--- src/rtl/matmul_pkg.sv ---
// Shared types and defaults for the matmul result drain path.
package matmul_pkg;

  localparam int ACC_WIDTH = 16;
  localparam int SAT_CNT_W = 16;

  typedef enum logic {
    IDLE  = 1'b0,
    DRAIN = 1'b1
  } drain_state_t;

endpackage

--- src/rtl/matmul_result_drain_sat_shift.sv ---
// Arithmetic right shift followed by a signed clamp into the output width.
module sat_shift #(
  parameter int ACC_WIDTH = 16,
  parameter int OUT_WIDTH = 8,
  parameter int SHIFT     = 0
) (
  input  logic signed [ACC_WIDTH-1:0] acc,
  output logic signed [OUT_WIDTH-1:0] res,
  output logic                        sat
);

  localparam logic signed [ACC_WIDTH-1:0] MAX_V = ACC_WIDTH'((1 << (OUT_WIDTH-1)) - 1);
  localparam logic signed [ACC_WIDTH-1:0] MIN_V = ~MAX_V;

  logic signed [ACC_WIDTH-1:0] shifted;

  always_comb begin
    shifted = acc >>> SHIFT;
    res     = shifted[OUT_WIDTH-1:0];
    sat     = 1'b0;
    if (shifted > MAX_V) begin
      res = MAX_V[OUT_WIDTH-1:0];
      sat = 1'b1;
    end else if (shifted < MIN_V) begin
      res = MIN_V[OUT_WIDTH-1:0];
      sat = 1'b1;
    end
  end

endmodule

--- src/rtl/matmul_result_drain.sv ---
// Captures a packed result vector and streams it out one scaled, saturated
// element per handshake, counting how many elements clamped.
module matmul_result_drain #(
  parameter int N_ELEM    = 4,
  parameter int ACC_WIDTH = matmul_pkg::ACC_WIDTH,
  parameter int OUT_WIDTH = 8,
  parameter int SHIFT     = 0,
  parameter int IDX_W     = (N_ELEM > 1) ? $clog2(N_ELEM) : 1
) (
  input  logic                               clk,
  input  logic                               rst,
  input  logic                               in_valid,
  output logic                               in_ready,
  input  logic [N_ELEM*ACC_WIDTH-1:0]        in_data,
  output logic                               out_valid,
  input  logic                               out_ready,
  output logic [OUT_WIDTH-1:0]               out_data,
  output logic [IDX_W-1:0]                   out_idx,
  output logic                               out_last,
  input  logic                               sat_clear,
  output logic [matmul_pkg::SAT_CNT_W-1:0]   sat_cnt
);

  localparam logic [IDX_W-1:0] LAST_IDX = IDX_W'(N_ELEM - 1);
  localparam logic [matmul_pkg::SAT_CNT_W-1:0] SAT_MAX = '1;

  matmul_pkg::drain_state_t state;
  logic [N_ELEM-1:0][ACC_WIDTH-1:0] bank;
  logic elem_sat;
  logic capture;
  logic out_hs;

  assign out_hs   = out_valid && out_ready;
  assign out_last = (state == matmul_pkg::DRAIN) && (out_idx == LAST_IDX);
  // The final handshake frees the bank, so a new vector may land the same cycle.
  assign in_ready = (state == matmul_pkg::IDLE) || (out_hs && out_last);
  assign capture  = in_valid && in_ready;

  sat_shift #(
    .ACC_WIDTH (ACC_WIDTH),
    .OUT_WIDTH (OUT_WIDTH),
    .SHIFT     (SHIFT)
  ) u_sat_shift (
    .acc (bank[out_idx]),
    .res (out_data),
    .sat (elem_sat)
  );

  always_ff @(posedge clk or posedge rst) begin
    if (rst) begin
      state     <= matmul_pkg::IDLE;
      out_valid <= 1'b0;
      out_idx   <= '0;
      bank      <= '0;
    end else if (capture) begin
      state     <= matmul_pkg::DRAIN;
      out_valid <= 1'b1;
      out_idx   <= '0;
      bank      <= in_data;
    end else if (out_hs) begin
      if (out_last) begin
        state     <= matmul_pkg::IDLE;
        out_valid <= 1'b0;
        out_idx   <= '0;
      end else begin
        out_idx <= out_idx + 1'b1;
      end
    end
  end

  always_ff @(posedge clk or posedge rst) begin
    if (rst) begin
      sat_cnt <= '0;
    end else if (sat_clear) begin
      sat_cnt <= '0;
    end else if (out_hs && elem_sat && (sat_cnt != SAT_MAX)) begin
      sat_cnt <= sat_cnt + 1'b1;
    end
  end

endmodule

--- config.mk ---
export PLATFORM = ihp-sg13g2
export DESIGN_NAME = matmul_result_drain
export DESIGN_NICKNAME = d
export VERILOG_FILES = /design/src/rtl/matmul_pkg.sv /design/src/rtl/matmul_result_drain_sat_shift.sv /design/src/rtl/matmul_result_drain.sv
export SDC_FILE = /design/constraint.sdc
export NUM_CORES = 1
export LEC_CHECK = 0
export BUFFER_PORTS_ARGS = -buffer_cell sg13g2_buf_2
export CORE_MARGIN = 20
export CORE_UTILIZATION = 40
export CTS_CLUSTER_SIZE = 4
export DETAILED_ROUTE_END_ITERATION = 16
export PLACE_DENSITY = 0.72
export SLEW_MARGIN = 10
export SYNTH_ARGS = -nofsm -noshare
export SYNTH_HDL_FRONTEND = slang
export SYNTH_SLANG_ARGS = --single-unit
--- constraint.sdc ---
create_clock -name clk -period 2.4 [get_ports clk]
set_clock_uncertainty 0.05 [all_clocks]
set_input_delay 0.24 -clock clk [delete_from_list [all_inputs] [get_ports clk]]
set_output_delay 0.24 -clock clk [all_outputs]
set_load 0.005 [all_outputs]
==> results of run 1 <==
## routing by layer
layer   vias up  routed length, µm
Metal5        -                 10
Metal4        4                261
Metal3       68               6890
Metal2     1426               8290
Metal1     1619                  -
## flip-flops by register name, summed over array words and instances, names as in the netlist
register	flops
state	1
sat_cnt	16
bank	64
out_idx	2
## through the flow
step | instance area, µm² | total power (W)
CTS | 9020 | 0.00535
global placement | 8560 | 0.00440
finish | 9030 | 0.00531
global route | 9030 | 0.00557
floorplan | 7700 | 0.00402
detailed placement | 8560 | 0.00445
## power by group through the flow
stage                     combinational (W)  sequential (W)  clock (W)
final                               0.00152         0.00289   0.000893
after floorplan                     0.00122         0.00280          0
after detailed placement            0.00153         0.00292          0
after CTS                           0.00154         0.00290   0.000917
after global routing                0.00165         0.00295   0.000975
after global placement              0.00150         0.00290          0
## worst max-delay path, cell delays in order, from the launching register on
cell	delay, ns
dfrbpq_1	0.36
buf_1	0.21
mux4_1	0.19
nor4_2	0.28
nand2_2	0.19
nand2_2	0.17
a21oi_1	0.11
buf_2	0.10
## logic make-up (layout without fill, tap and decap cells)
family,Yosys count,in the layout,share of synthesized area (%)
muxes,89,89,25.1
and+or+nand+nor,82,82,10.8
AOI/OAI and AO/OA,45,45,6.17
DFF,83,83,52.8
buffers and inverters,43,183,5.09
## worst paths after layout
path | to | startpoint | cells past startpoint
setup / recovery | out_data[2] | out_idx[0]$_DFFE_PP0P_ | 7
hold reg to reg | bank[62]$_DFFE_PP0P_ | bank[62]$_DFFE_PP0P_ | 1
min in group asynchronous | bank[52]$_DFFE_PP0P_ | rst | 2
setup reg to reg | bank[47]$_DFFE_PP0P_ | out_idx[0]$_DFFE_PP0P_ | 7
hold / removal | state$_DFFE_PP0P_ | in_valid | 2
max in group asynchronous | bank[30]$_DFFE_PP0P_ | rst | 5
## area by class of cell
cell class | count | area (µm²)
multi-input cells | 216 | 3240
inverters | 19 | 103
flip-flops and latches | 83 | 4070
clock buffers | 17 | 392
fillers | 1020 | 9260
repair buffers | 134 | 1150
clock inverters | 13 | 70.8
## cells in the final DEF (no fill, tap or decap), types with 4 or more instances in the layout
master | netlist | final
nand4_1 | 6 | 6
inv_1 | 19 | 32
buf_8 | 3 | 16
nor3_1 | 6 | 6
buf_2 | 11 | 99
nor4_2 | 4 | 4
a22oi_1 | 5 | 5
a221oi_1 | 9 | 9
o21ai_1 | 14 | 14
or3_1 | 4 | 4
nor2b_1 | 8 | 8
a21oi_1 | 15 | 15
nand2b_1 | 5 | 5
buf_1 | 8 | 35
mux4_1 | 16 | 16
nor2_1 | 12 | 12
dfrbpq_1 | 83 | 82
nand2_1 | 9 | 9
and2_1 | 5 | 5
mux2_1 | 73 | 73
nor4_1 | 11 | 11
## what timing repair did
| item | in CTS | in global routing |
|---|---|---|
| hold endpoints to repair | 0 | 0 |
| setup endpoints to repair | 0 | 7 |
| resized for setup | 0 | 2 |
==> run_results.csv, run 1 <==
group,metric,value,unit
power_and_ir_drop,peakVddDrop,0.00554,V
sta,worst_pin_slew,0.346,ns
sta,tns,0,ns
grt,grt_pass1_vias,3351,
finish,layout.cells.non_filler,482,
floorplanning,rows,35,
finish,area_delta_synth_final,17.3,%
worst_setup_path,arrival,1.94,ns
worst_setup_path,critPathRequiredTime,2.11,ns
floorplanning,dieArea,31900,µm²
synth,synth.most_common_cell,"dfrbpq_1",
sta,setup_ws,0.170,ns
synth,yosysTopAreaCell,"dfrbpq_1",
power_and_ir_drop,switching_share,23.8,%
worst_setup_path,crit_type,"flop to output pin",
place,dp_cells,452,
synth,synth_area,7700,µm²
clock_network,clk_pin_slew,0.03,ns
worst_hold_path,hold_path.class,"input pin to flop",
synth,syn_inst,342,
sta,timing_hold_violations_final,0,
grt,grt_max_degree,17,
sta,rsz0062_at_grt,"false",
sta,setup_violations,0,
sta,drv_fanout,1,
sta,maxSlewViolCount,0,
synth,synth_commonest_cells,"dfrbpq_1, mux2_1, inv_1",
grt,top_usage_layer,"Metal2",
finish,n_antenna_cell,0,
sta,period_needed,2.23,ns
clock_network,cts_root_buf,"buf_4",
synth,ys_top_cells_by_area,"dfrbpq_1, mux2_1, mux4_1",
run,drv_cap,0,
clock_network,ctsHoldBuffers,0,
grt,grt_first_pass_wirelength,23500,µm
sta,max_freq,449,MHz
floorplanning,chipWidth,179,µm
power_and_ir_drop,power_frac_seq,54.5,%
power_and_ir_drop,combPwrFrac,28.7,%
grt,use_metal3,10.8,%
sta,final.period_utilization,92.9,%
finish,fin_util,49.4,%
grt,globalRouteTotalUtil,6.62,%
grt,overflow,0,
synth,synth_ff_type,"dfrbpq_1",
worst_setup_path,path_max_fanout,7,
grt,grt_util_metal2,16.2,%
floorplanning,initial_utilization,42.1,%
synth,synth_top_cell_area_share,52.8,%
synth,avgSynthCellArea,22.5,µm²
floorplanning,pin_count,98,
route,ant_nets,0,
clock_network,cts_tree,"built",
route,drc,0,
synth,yosys.cell_types.count,31,
clock_network,clk_latency,0.33,ns
finish,nets,540,
power_and_ir_drop,switchingPower,0.00126,W
power_and_ir_drop,p_leak,637,nW
place,place_ws,0.358,ns
clock_network,clockBufferDepth,2,
floorplanning,taps,0,
synth,seq_area_frac_synth,52.8,%
synth,synth_nets,411,
grt,grt_use_metal4,0.0285,%
power_and_ir_drop,internal-power,0.00405,W
worst_setup_path,cp-end-kind,"output pin",
synth,synth_warnings,1,
worst_setup_path,reg2reg_slack,0.46,ns
clock_network,numCtsBuffers,17,
floorplanning,die_y,179,µm
place,io_buffers,97,
worst_setup_path,worstSetupStartpointType,"flop",
route,totalWireLength,15500,µm
synth,ys_ff_latch,83,
power_and_ir_drop,power.density,588,nW/µm²
place,gp_congestion,0.520,
route,dr.pass1.iters,4,
outcome,outcome,"complete, but fails checks",
outcome,violations,"max-fanout violations",
clock_network,numClockSinks,83,
grt,antenna_found_initial,0,
floorplanning,core,18300,µm²
route,wl_per_cell,32.1,µm
power_and_ir_drop,pwr-share-clk,16.8,%
finish,drive_above_1_share,25.7,%
place,hpwl,12300,µm
sta,relSlewSlack,86.2,%
clock_network,htreeDepth,4,
route,num_vias,3117,
clock_network,postCtsSetupBuffers,0,
route,drtIter0Drc,119,
sta,whs,0.0373,ns
route,via_per_inst,6.47,
No activity file was read; power rests on OpenSTA's default activity.
==> inputs of run 2 (changes only) <==
--- a/config.mk
+++ b/config.mk
@@ -11,6 +11,7 @@
 export CTS_CLUSTER_SIZE = 4
 export DETAILED_ROUTE_END_ITERATION = 16
 export PLACE_DENSITY = 0.72
+export SETUP_SLACK_MARGIN = 0.4
 export SLEW_MARGIN = 10
 export SYNTH_ARGS = -nofsm -noshare
 export SYNTH_HDL_FRONTEND = slang
==> run 2 against run 1 <==
Against the previous run:
- the flow still finishes with violations (max-fanout violations)
- worst setup slack better by 0.38 ns
- die area stayed put
- flip-flop and latch count stayed put
- sequential power hardly changed
- count of clock-buffer cells in the layout stayed put
- register-to-register slack better by 0.15 ns
- final area is 1.2% higher
- highest routed layer unchanged
==> run_results.csv, run 2 (synthesis results as in run 1) <==
group,metric,value,unit
place,dp_cells,452,
route,via_per_inst,6.44,
power_and_ir_drop,peakVddDrop,0.00553,V
floorplanning,initial_utilization,42.1,%
finish,fin_util,49.9,%
route,wl_per_cell,31.6,µm
route,totalWireLength,15600,µm
sta,relSlewSlack,87.2,%
grt,grt_pass1_vias,3362,
sta,drv_fanout,1,
finish,n_antenna_cell,0,
worst_setup_path,worstSetupPathDepth,7,
floorplanning,taps,0,
worst_setup_path,cpPeakStageDelay,0.26,ns
sta,timing_hold_violations_final,0,
place,io_buffers,97,
worst_setup_path,reg2reg_depth,7,
floorplanning,chipWidth,179,µm
grt,antenna_found_initial,0,
clock_network,numClockSinks,83,
finish,largest_reg_flops,64,
finish,drive_above_1_share,26.6,%
sta,setup_violations,0,
grt,globalRouteTotalUtil,6.65,%
floorplanning,pin_count,98,
worst_setup_path,crit_type,"flop to output pin",
worst_setup_path,path_max_fanout,7,
outcome,violations,"max-fanout violations",
worst_setup_path,reg2reg_slack,0.61,ns
clock_network,numCtsBuffers,17,
finish,largest_registers,"bank (64), sat_cnt (16), out_idx (2)",
finish,most-common-layout-cells,"buf_2, dfrbpq_1, mux2_1, buf_1, inv_1",
outcome,outcome,"complete, but fails checks",
worst_setup_path,worstSetupStartpointType,"flop",
route,dr.pass1.iters,4,
worst_setup_path,cp-end-kind,"output pin",
sta,maxSlewViolCount,0,
run,drv_cap,0,
clock_network,cts_root_buf,"buf_4",
clock_network,clk_pin_slew,0.04,ns
finish,final_common_cell,"buf_2",
power_and_ir_drop,p_leak,631,nW
finish,area_delta_synth_final,18.6,%
worst_setup_path,reg2reg_from,"out_idx[0]$_DFFE_PP0P_",
worst_setup_path,worstPathCellList,"buf_2, mux4_1, nor4_2, nand2_2, nand2_2, a21oi_1, buf_2",
sta,rsz0062_at_grt,"false",
worst_setup_path,critPathLaunch,"out_idx[1]$_DFFE_PP0P_",
floorplanning,dieArea,31900,µm²
clock_network,htreeDepth,4,
sta,final.period_utilization,76.9,%
sta,max_freq,542,MHz
grt,grt_first_pass_wirelength,23500,µm
grt,overflow,0,
place,gp_congestion,0.520,
worst_setup_path,critPathRequiredTime,2.11,ns
power_and_ir_drop,power,0.00538,W
clock_network,ctsHoldBuffers,0,
clock_network,clk_latency,0.33,ns
worst_setup_path,critical_path.endpoint,"out_data[1]",
place,place_ws,0.358,ns
route,ant_nets,0,
worst_hold_path,hold_path.class,"input pin to flop",
grt,grt_max_degree,17,
route,drtIter0Drc,124,
floorplanning,die_y,179,µm
place,hpwl,12300,µm
worst_setup_path,arrival,1.56,ns
worst_setup_path,critPathSlowestCell,"mux4_1",
floorplanning,rows,35,
power_and_ir_drop,power.density,590,nW/µm²
clock_network,clockBufferDepth,2,
worst_setup_path,crit_buf_inv,2,
route,drc,0,
finish,largest-register,"bank",
worst_setup_path,crit_family,"simple AND/OR/NAND/NOR gates",
floorplanning,core,18300,µm²
sta,setup_ws,0.554,ns
clock_network,cts_tree,"built",
sta,tns,0,ns
sta,period_needed,1.85,ns
finish,nets,550,
finish,nFillCells,1017,
worst_setup_path,worst_r2r_endpoint,"bank[47]$_DFFE_PP0P_",
sta,worst_pin_slew,0.320,ns
finish,layout.cells.non_filler,492,
route,num_vias,3168,
==> run 2: repair_timing <==
| item | CTS | global route |
|---|---|---|
| endpoints found under the setup margin | 25 | 7 |
| pin swaps | 3 | 2 |
| setup buffers | 3 | 7 |
| gates resized for setup | 3 | 2 |
==> run 2: worst min path at each step <==
stage,from,endpoint,slack [ns],depth (start not counted)
3_5_place_dp,bank[0]$_DFFE_PP0P_,bank[0]$_DFFE_PP0P_,0.26,1
6_report,in_valid,state$_DFFE_PP0P_,0.04,2
4_1_cts,in_valid,state$_DFFE_PP0P_,0.02,2
3_3_place_gp,bank[0]$_DFFE_PP0P_,bank[0]$_DFFE_PP0P_,0.26,1
5_1_grt,in_data[44],bank[44]$_DFFE_PP0P_,0.006,2
2_1_floorplan,bank[39]$_DFFE_PP0P_,bank[39]$_DFFE_PP0P_,0.25,1
==> run 2: per-layer routing <==
metal / wire length (µm) / track usage, % / vias to the layer above
Metal5: 5 / 0 / -
Metal1: - / - / 1637
Metal4: 282 / 0.0285 / 2
Metal2: 8360 / 16.3 / 1455
Metal3: 6910 / 10.8 / 74
==> run 2: where the power goes <==
| part | internal [W] | switching [W] | total [W] |
|---|---|---|---|
| clock network | 0.000519 | 0.000375 | 0.000894 |
| registers | 0.00265 | 0.000222 | 0.00287 |
| logic | 0.000935 | 0.000683 | 0.00162 |
==> run 2: stage by stage <==
step                      cell area, µm²  hold WS [ns]
after CTS                           9050        0.0239
after global placement              8560         0.259
after global routing                9130       0.00609
after detailed placement            8560         0.261
after floorplan                     7700         0.249
final                               9130        0.0352
==> run 2: area by class of cell <==
| type | count | area, µm² | share of cell area [%] |
|---|---|---|---|
| inverters | 19 | 103 | 1.13 |
| repair buffers | 144 | 1260 | 13.7 |
| multi-input cells | 216 | 3240 | 35.5 |
| clock buffers | 17 | 392 | 4.29 |
| clock inverters | 13 | 70.8 | 0.775 |
| flip-flops and latches | 83 | 4070 | 44.6 |
